<file path="config.mk">
export PLATFORM = asap7
export DESIGN_NAME = bus_master_ctrl
export DESIGN_NICKNAME = d
export VERILOG_FILES = /design/src/rtl/bus_pkg.sv /design/src/rtl/bus_master_ctrl.sv
export SDC_FILE = /design/constraint.sdc
export NUM_CORES = 1
export LEC_CHECK = 0
export BUFFER_PORTS_ARGS = -buffer_cell BUFx2_ASAP7_75t_R
export CORE_ASPECT_RATIO = 1.2
export CORE_MARGIN = 0.75
export CORE_UTILIZATION = 54
export CORNER = BC
export CTS_CLUSTER_DIAMETER = 15
export DETAILED_ROUTE_END_ITERATION = 8
export GPL_TIMING_DRIVEN = 0
export PLACE_DENSITY = 0.86
export RECOVER_POWER = 25
export REMOVE_ABC_BUFFERS = 1
export SYNTH_ARGS = -nofsm -noshare
export SYNTH_HDL_FRONTEND = slang
export SYNTH_SLANG_ARGS = --single-unit
</file>
<file path="constraint.sdc">
# times in ps, capacitances in fF
create_clock -name clk -period 290 [get_ports clk]
set_input_delay 14.5 -clock clk [delete_from_list [all_inputs] [get_ports clk]]
set_output_delay 14.5 -clock clk [all_outputs]
set_load 1 [all_outputs]
</file>
<file path="src/rtl/bus_pkg.sv">
// Shared types and constants for the single-outstanding bus master.
package bus_pkg;

  localparam int BUS_DATA_W = 32;
  localparam int BUS_ADDR_W = 32;

  localparam logic BUS_CMD_READ  = 1'b0;
  localparam logic BUS_CMD_WRITE = 1'b1;

  typedef enum logic [1:0] {
    IDLE = 2'd0,
    REQ  = 2'd1,
    RESP = 2'd2,
    GAP  = 2'd3
  } bus_state_e;

endpackage

</file>
<file path="src/rtl/bus_master_ctrl.sv">
// Single-outstanding bus master: takes one command from the upstream
// valid/ready port, runs the req/ack handshake with the slave and returns
// the result on the response port.
// Optional request timeout: define BUS_MASTER_CTRL_TIMEOUT_EN.
module bus_master_ctrl
  import bus_pkg::*;
#(
  parameter int DATA_W         = BUS_DATA_W,
  parameter int ADDR_W         = BUS_ADDR_W,
  parameter int TIMEOUT_CYCLES = 16
) (
  input  logic              clk,
  input  logic              rst,
  input  logic              cmd_valid,
  output logic              cmd_ready,
  input  logic              cmd_we,
  input  logic [ADDR_W-1:0] cmd_addr,
  input  logic [DATA_W-1:0] cmd_wdata,
  output logic              resp_valid,
  input  logic              resp_ready,
  output logic [DATA_W-1:0] resp_rdata,
  output logic              resp_err,
  output logic              req,
  output logic              cmd,
  output logic [ADDR_W-1:0] addr,
  output logic [DATA_W-1:0] wdata,
  input  logic              ack,
  input  logic [DATA_W-1:0] rdata
);

  // A one-cycle timeout window would abort before the slave could ever ack.
  if (TIMEOUT_CYCLES < 2) begin : g_bad_cfg
    $error("bus_master_ctrl: TIMEOUT_CYCLES must be at least 2");
  end

  bus_state_e        r_state, w_state_nxt;
  logic              r_req, w_req_nxt;
  logic              r_cmd, w_cmd_nxt;
  logic [ADDR_W-1:0] r_addr, w_addr_nxt;
  logic [DATA_W-1:0] r_wdata, w_wdata_nxt;
  logic              r_resp_valid, w_resp_valid_nxt;
  logic [DATA_W-1:0] r_resp_rdata, w_resp_rdata_nxt;
  logic              r_resp_err, w_resp_err_nxt;

`ifdef BUS_MASTER_CTRL_TIMEOUT_EN
  localparam int CNT_W = $clog2(TIMEOUT_CYCLES);
  logic [CNT_W-1:0] r_cnt, w_cnt_nxt;
`endif

  // Ready only while idle; held low during reset so nothing is taken then.
  assign cmd_ready = (r_state == IDLE) && rst;

  assign req        = r_req;
  assign cmd        = r_cmd;
  assign addr       = r_addr;
  assign wdata      = r_wdata;
  assign resp_valid = r_resp_valid;
  assign resp_rdata = r_resp_rdata;
  assign resp_err   = r_resp_err;

  // Next-state and next-output decode for the transaction FSM.
  always_comb begin
    // NOTE: every target gets a default first so no path can infer a latch.
    w_state_nxt      = r_state;
    w_req_nxt        = r_req;
    w_cmd_nxt        = r_cmd;
    w_addr_nxt       = r_addr;
    w_wdata_nxt      = r_wdata;
    w_resp_valid_nxt = r_resp_valid;
    w_resp_rdata_nxt = r_resp_rdata;
    w_resp_err_nxt   = r_resp_err;
`ifdef BUS_MASTER_CTRL_TIMEOUT_EN
    w_cnt_nxt        = r_cnt;
`endif
    case (r_state)
      IDLE: begin
        if (cmd_valid) begin
          w_cmd_nxt   = cmd_we;
          w_addr_nxt  = cmd_addr;
          w_wdata_nxt = cmd_wdata;
          w_req_nxt   = 1'b1;
          w_state_nxt = REQ;
`ifdef BUS_MASTER_CTRL_TIMEOUT_EN
          w_cnt_nxt   = '0;
`endif
        end
      end
      REQ: begin
        // An ack in the final timeout cycle still completes normally.
        if (ack) begin
          w_req_nxt        = 1'b0;
          w_resp_rdata_nxt = (r_cmd == BUS_CMD_WRITE) ? '0 : rdata;
          w_resp_err_nxt   = 1'b0;
          w_resp_valid_nxt = 1'b1;
          w_state_nxt      = RESP;
        end
`ifdef BUS_MASTER_CTRL_TIMEOUT_EN
        else if (r_cnt == CNT_W'(TIMEOUT_CYCLES - 1)) begin
          w_req_nxt        = 1'b0;
          w_resp_rdata_nxt = '0;
          w_resp_err_nxt   = 1'b1;
          w_resp_valid_nxt = 1'b1;
          w_state_nxt      = RESP;
        end else begin
          w_cnt_nxt = r_cnt + 1'b1;
        end
`endif
      end
      RESP: begin
        if (resp_ready) begin
          w_resp_valid_nxt = 1'b0;
          w_state_nxt      = GAP;
        end
      end
      GAP: begin
        w_state_nxt = IDLE;
      end
      default: begin
        w_state_nxt = IDLE;
      end
    endcase
  end

  // State and registered outputs, with synchronous active-low reset.
  always_ff @(posedge clk) begin
    if (!rst) begin
      // NOTE: all control and datapath registers are reset; there is no memory here.
      r_state      <= IDLE;
      r_req        <= 1'b0;
      r_cmd        <= 1'b0;
      r_addr       <= '0;
      r_wdata      <= '0;
      r_resp_valid <= 1'b0;
      r_resp_rdata <= '0;
      r_resp_err   <= 1'b0;
    end else begin
      // NOTE: non-blocking assignments so every register samples pre-edge values.
      r_state      <= w_state_nxt;
      r_req        <= w_req_nxt;
      r_cmd        <= w_cmd_nxt;
      r_addr       <= w_addr_nxt;
      r_wdata      <= w_wdata_nxt;
      r_resp_valid <= w_resp_valid_nxt;
      r_resp_rdata <= w_resp_rdata_nxt;
      r_resp_err   <= w_resp_err_nxt;
    end
  end

`ifdef BUS_MASTER_CTRL_TIMEOUT_EN
  // Cycles spent in REQ without an ack.
  always_ff @(posedge clk) begin
    if (!rst) r_cnt <= '0;
    else      r_cnt <= w_cnt_nxt;
  end
`endif

endmodule

</file>
==> results of run 1 <==
[stage by stage]
stage	hold slack, ps	instance area (um2)	setup slack (ps)
floorplan	17.3	60.7	-65.6
global placement	36.4	77.9	-129
detailed placement	36.8	78.9	-33.6
CTS	-3.24	92.7	18.8
global route	4.76	94.0	10.0
finish	6.48	94.0	12.8
[critical path, delay by kind of cell, from the launching register on]
kind	cells	cell delay, ps
flops	1	90
simple gates	1	60
buf+inv	2	53
compound gates	1	30
[layout make-up]
| class | count | area share |
|---|---|---|
| tap | 88 | 0.0273 |
| tie | 1 | 0.000465 |
| timing repair buffer | 371 | 0.301 |
| sequential | 101 | 0.314 |
| clock buffer | 12 | 0.0199 |
| inverter | 103 | 0.0482 |
| clock inverter | 4 | 0.00434 |
| multi-input combinational | 275 | 0.285 |
[per-layer routing]
| layer | up-vias | global-route usage |
|---|---|---|
| M1 | 2374 | - |
| M2 | 3075 | 0.295 |
| M3 | 571 | 0.269 |
| M4 | 88 | 0.0520 |
| M5 | 0 | 0.0340 |
| M6 | 0 | 0 |
| M7 | - | 0 |
[sequential cells by signal (all words and copies together), names as in the netlist]
signal / flops
addr: 32
cmd: 1
r_state: 2
req: 1
resp_rdata: 32
resp_valid: 1
wdata: 32
[cell usage after synthesis, drive strengths merged]
master	instances
OR3	1
AND4	32
DFFHQN	101
NAND3	1
AOI21	1
AO33	1
BUF	49
NAND2	68
INV	103
OR2	1
NOR2	1
OA211	65
AND3	33
TIELO	1
AO21	34
AO32	1
AND2	35
[power by group through the flow]
| stage | Combinational, W | Clock [W] | Sequential, W |
|---|---|---|---|
| after floorplan | 0.000183 | 0 | 0.000646 |
| after global placement | 0.000297 | 0 | 0.000649 |
| after detailed placement | 0.000285 | 0 | 0.000651 |
| after CTS | 0.000333 | 0.000375 | 0.000630 |
| after global routing | 0.000358 | 0.000388 | 0.000635 |
| final | 0.000345 | 0.000373 | 0.000633 |
[worst max-delay path by stage]
stage	end	startpoint	depth (start not counted)
2_1_floorplan	addr[0]$_SDFFE_PN0P_	r_state[1]$_SDFFE_PN0P_	2
3_3_place_gp	addr[24]$_SDFFE_PN0P_	r_state[1]$_SDFFE_PN0P_	2
3_5_place_dp	addr[1]$_SDFFE_PN0P_	r_state[1]$_SDFFE_PN0P_	5
4_1_cts	addr[24]$_SDFFE_PN0P_	r_state[1]$_SDFFE_PN0P_	5
5_1_grt	addr[3]$_SDFFE_PN0P_	r_state[1]$_SDFFE_PN0P_	5
6_report	addr[22]$_SDFFE_PN0P_	r_state[1]$_SDFFE_PN0P_	4
[cells by family after synthesis]
logic type | count (synthesis) | synth area share
compound gates | 102 | 0.169
flops | 101 | 0.456
other cells | 1 | 0.000677
buf+inv | 152 | 0.131
simple gates | 172 | 0.243
[timing repair]
item | 4_1_cts | 5_1_grt
gates resized for setup | 1 | 0
hold buffers | 158 | 7
gates cloned | 0 | 1
pin swaps | 0 | 1
endpoints found under the hold margin | 99 | 7
endpoints found under the setup margin | 22 | 18
[cell usage in the layout (no fill, tap or decap), types with 2 or more instances in the layout]
master    instances
INVx1           101
INVx6             2
OA211x2          65
BUFx16f           5
BUFx4             9
AND4x1           32
BUFx2           367
NAND2x1          68
AND3x1           33
BUFx24            2
DFFHQNx1        100
INVx2             2
AO21x1           34
AND2x2           35
==> impl_metrics.csv, run 1 <==
group,metric,value,unit
run_status,status,"finished clean",
power,p_leak,59.0,nW
clocking,clock-sinks,101,
routing,drt_iter0_drc,119,
setup_path,worstPathArrival,318,ps
routing,route.m4.wl,253,um
clocking,path_clk_slew,23,ps
synthesis,yosysSeqAreaShare,0.456,
power,p_comb_frac,0.255,
clocking,clock_latency,49,ps
finish,nets,964,
global_route,grt_pass1_wl,2730,um
finish,fill_cells,474,
synthesis,syn_avg_cell_area,0.122,um2
placement,place.gp.congestion,0.564,
min_path,hold_end,"wdata[11]$_SDFFE_PN0P_",
global_route,track_usage,0.134,
timing,rsz0062_at_grt,"no",
setup_path,crit_slowest_cell,"DFFHQNx2",
setup_path,r2r_start,"r_state[1]$_SDFFE_PN0P_",
placement,hpwl,976,um
power,netSwitchingPower,0.000383,W
global_route,grt_remaining_overflow,0,
routing,routed_via_density,6.40,
setup_path,worst_r2r_endpoint,"addr[22]$_SDFFE_PN0P_",
timing,hold_violations,0,
synthesis,synthDistinctLibCells,20,
routing,wirelength,1770,um
routing,drtPass1Iterations,4,
synthesis,yosysWarnings,1,
floorplan,ios,203,
finish,multi_input_area,26.8,um2
finish,diodes,0,
timing,fmax,3610,MHz
min_path,hold_path_startpoint,"cmd_wdata[11]",
timing,finalMaxSlewViolations,0,
clocking,numCtsBuffers,9,
power,power_density,14400,nW/um2
timing,setup_tns,0,ps
floorplan,start_util,0.548,
floorplan,fp.coreArea,118,um2
floorplan,die_h,13.5,um
synthesis,syn_area,64.6,um2
timing,relSlewSlack,0.422,
synthesis,synth-seq-cells,101,
setup_path,required,331,ps
power,totalPowerFinal,0.00135,W
routing,top_layer_used,"M5",
placement,io_buffers,201,
timing,worst_slew_pin_slew,185,ps
finish,final_util,0.796,
setup_path,cp-end-kind,"flop",
global_route,grt_max_degree,136,
power,vdd_ir_drop_max,5510,uV
min_path,holdPathStages,4,
synthesis,yosysTopAreaCell,"DFFHQNx1",
synthesis,syn_inst,528,
power,power_frac_clock,0.276,
timing,skew,3.44,ps
power,p_seq_frac,0.469,
routing,drc,0,
floorplan,die_w,11.5,um
floorplan,die_area,155,um2
finish,syn_to_final_growth,45.4,%
clocking,cts_root_buffer,"BUFx4",
finish,fin_cells,955,
finish,ff_latch_area,29.5,um2
routing,wire_per_inst,1.86,um
finish,drive_gt1_frac,0.569,
setup_path,cp_cell_sequence,"NAND3x2, BUFx16f, BUFx16f, OA211x2",
timing,setup_viol,0,
min_path,hold_path.class,"input port to flop",
power,swShare,0.283,
setup_path,cp_common_cell,"BUFx16f",
setup_path,crit_fanout,43,
setup_path,r2r_cells,4,
floorplan,core.rowCount,44,
timing,timing.final.crit_period,277,ps
synthesis,synth_area_leaders,"DFFHQNx1 46%, OA211x2 12%, NAND2x1 9.2%",
synthesis,synth_top_area_share,0.456,
power,internal_power,0.000968,W
routing,via_count,6108,
clocking,post-cts-setup-buffers,0,
setup_path,r2r_slack,13,ps
run,drv_cap,0,
global_route,grt_pass1_vias,5795,
timing,finalCritPeriodShare,0.956,
clocking,cts_tree,"built",
routing,wl_m2,596,um
clocking,clockBufferDepth,2,
setup_path,startpoint_type,"flop",
routing,drtAntennaViolNets,0,
placement,dp_cells,771,
setup_path,worstSetupPathType,"flop to flop",
routing,route.m3.wl,862,um
clocking,h-tree-depth,3,
setup_path,cpPeakStageDelay,90,ps
Power figures use the tool's default switching activity.
==> run 2: changes to the inputs <==
--- a/config.mk
+++ b/config.mk
@@ -8,14 +8,16 @@
 export BUFFER_PORTS_ARGS = -buffer_cell BUFx2_ASAP7_75t_R
 export CORE_ASPECT_RATIO = 1.2
 export CORE_MARGIN = 0.75
-export CORE_UTILIZATION = 54
+export CORE_UTILIZATION = 55
 export CORNER = BC
+export CTS_BUF_LIST = BUFx4_ASAP7_75t_R
 export CTS_CLUSTER_DIAMETER = 15
 export DETAILED_ROUTE_END_ITERATION = 8
 export GPL_TIMING_DRIVEN = 0
-export PLACE_DENSITY = 0.86
+export PLACE_DENSITY = 0.88
 export RECOVER_POWER = 25
 export REMOVE_ABC_BUFFERS = 1
+export SETUP_SLACK_MARGIN = 15.0
 export SYNTH_ARGS = -nofsm -noshare
 export SYNTH_HDL_FRONTEND = slang
 export SYNTH_SLANG_ARGS = --single-unit
==> run 2 against run 1 <==
Net effect: via count is 1.6% higher; count of clock-buffer cells in the layout is 1 lower; utilization is 1.7 points higher; power is 7.3% lower; sequential share of layout area is 0.25 points higher; combinational power hardly changed; maximum frequency is 5.9% higher; critical path type unchanged; cell area is 0.74% lower; sequential cell count stayed put; clock skew is 0.55 ps higher; register-to-register slack better by 16 ps; cell count is 0.10% lower.
==> impl_metrics.csv, run 2 (synthesis results as in run 1) <==
group,metric,value,unit
run_status,status,"finished clean",
timing,whs,6.82,ps
floorplan,start_util,0.563,
setup_path,cp_common_cell,"BUFx16f",
timing,finalMaxSlewViolations,0,
setup_path,r2r_slack,28,ps
timing,setup_viol,0,
setup_path,r2r_start,"r_state[1]$_SDFFE_PN0P_",
global_route,grt_pass1_vias,5906,
timing,finalCritPeriodShare,0.902,
setup_path,crit_fanout,40,
floorplan,fp.coreArea,115,um2
placement,postPlaceCellArea,78.8,um2
finish,final_util,0.813,
setup_path,worstSetupPathType,"flop to flop",
clocking,numCtsBuffers,9,
setup_path,cpPeakStageDelay,76,ps
placement,io_buffers,201,
setup_path,required,338,ps
clocking,h-tree-depth,3,
floorplan,core.rowCount,43,
timing,worst_slew_pin_slew,183,ps
finish,mostFrequentLayoutCell,"BUFx2",
min_path,hold_end,"r_state[0]$_SDFFE_PN0P_",
finish,diodes,0,
placement,hpwl,977,um
placement,place.gp.congestion,0.548,
finish,nets,965,
timing,timing.final.crit_period,262,ps
finish,syn_to_final_growth,44.3,%
min_path,hold_path_startpoint,"resp_ready",
clocking,cts_root_buffer,"BUFx4",
routing,wirelength,1800,um
routing,drt_iter0_drc,125,
setup_path,r2r_cells,6,
clocking,clock-sinks,101,
routing,drc,0,
floorplan,die_w,11.4,um
routing,wire_per_inst,1.88,um
setup_path,worst_r2r_endpoint,"cmd$_SDFFE_PN0P_",
global_route,grt_max_degree,136,
power,totalPowerFinal,0.00125,W
min_path,hold_path.class,"input port to flop",
setup_path,cp_cell_sequence,"NAND3x2, BUFx16f, BUFx16f, BUFx16f, NAND2x1, OA211x2",
clocking,cts_tree,"built",
routing,drtAntennaViolNets,0,
timing,skew,3.99,ps
clocking,clockBufferDepth,2,
finish,final_cell_mix,"366 x BUFx2, 101 x INVx1, 100 x DFFHQNx1",
routing,via_count,6203,
timing,rsz0062_at_grt,"no",
min_path,holdPathStages,4,
setup_path,worstPathArrival,310,ps
floorplan,ios,203,
global_route,grt_remaining_overflow,0,
routing,routed_via_density,6.50,
setup_path,startpoint_type,"flop",
timing,hold_violations,0,
finish,drive_gt1_frac,0.569,
timing,fmax,3820,MHz
setup_path,crit_slowest_cell,"DFFHQNx3",
floorplan,die_area,152,um2
timing,relSlewSlack,0.430,
global_route,grt_pass1_wl,2720,um
power,vdd_ir_drop_max,8110,uV
floorplan,die_h,13.4,um
routing,drtPass1Iterations,4,
finish,fin_area,93.3,um2
global_route,track_usage,0.139,
power,p_leak,58.4,nW
clocking,path_clk_slew,22,ps
setup_path,cp-end-kind,"flop",
run,drv_cap,0,
clocking,clock_latency,49,ps
power,power_density,13400,nW/um2
## run 2: changes by cell type in the layout (fill, tap and decap cells not counted), sizes merged
cell  previous run  this run
INV            107       108
## run 2: worst max path at each step
stage                            start  slack (ps)                    to
2_1_floorplan  r_state[1]$_SDFFE_PN0P_         -66  addr[0]$_SDFFE_PN0P_
3_3_place_gp   r_state[1]$_SDFFE_PN0P_        -129      cmd$_SDFFE_PN0P_
3_5_place_dp   r_state[1]$_SDFFE_PN0P_         -53      cmd$_SDFFE_PN0P_
4_1_cts        r_state[1]$_SDFFE_PN0P_          23      cmd$_SDFFE_PN0P_
5_1_grt        r_state[1]$_SDFFE_PN0P_          28      cmd$_SDFFE_PN0P_
6_report       r_state[1]$_SDFFE_PN0P_          28      cmd$_SDFFE_PN0P_
## run 2: timing repair
item,CTS,global route
hold endpoints to repair,99,7
setup buffers,0,1
resized for setup,2,0
hold buffers,158,7
gates cloned,1,0
setup endpoints to repair,54,6
pin swaps,1,0
## run 2: routing by layer
| layer | GRT usage | vias to the layer above | wire length [um] |
|---|---|---|---|
| M1 | - | 2376 | - |
| M2 | 0.301 | 3134 | 568 |
| M3 | 0.278 | 597 | 868 |
| M4 | 0.0560 | 96 | 287 |
| M5 | 0.0429 | 0 | 72 |
| M6 | 0 | 0 | 0 |
| M7 | 0 | - | 0 |
## run 2: where the power goes
part / total [W] / switching, W / internal (W)
registers: 0.000631 / 0.0000415 / 0.000590
logic: 0.000347 / 0.000150 / 0.000196
clock network: 0.000274 / 0.000175 / 0.0000986
total: 0.00125 / 0.000367 / 0.000884
## run 2: critical path, delay by kind of cell (launching register included)
kind,cells,cell delay [ps]
flops,1,76
simple gates,2,51
buf+inv,3,76
compound gates,1,30
## run 2: layout make-up
type | count | area (um2)
multi-input combinational | 275 | 26.8
clock inverter | 5 | 0.350
tie | 1 | 0.0437
tap | 86 | 2.51
clock buffer | 11 | 1.12
fill | 427 | 21.4
inverter | 103 | 4.53
sequential | 101 | 29.5
timing repair buffer | 372 | 28.4
## run 2: through the flow
step,setup TNS (ps),instances,worst slack [ps]
4_1_cts,0,944,23.2
5_1_grt,0,954,28.5
2_1_floorplan,-4323,479,-65.6
6_report,0,954,28.4
3_3_place_gp,-7765,766,-129
3_5_place_dp,-1233,769,-53.0
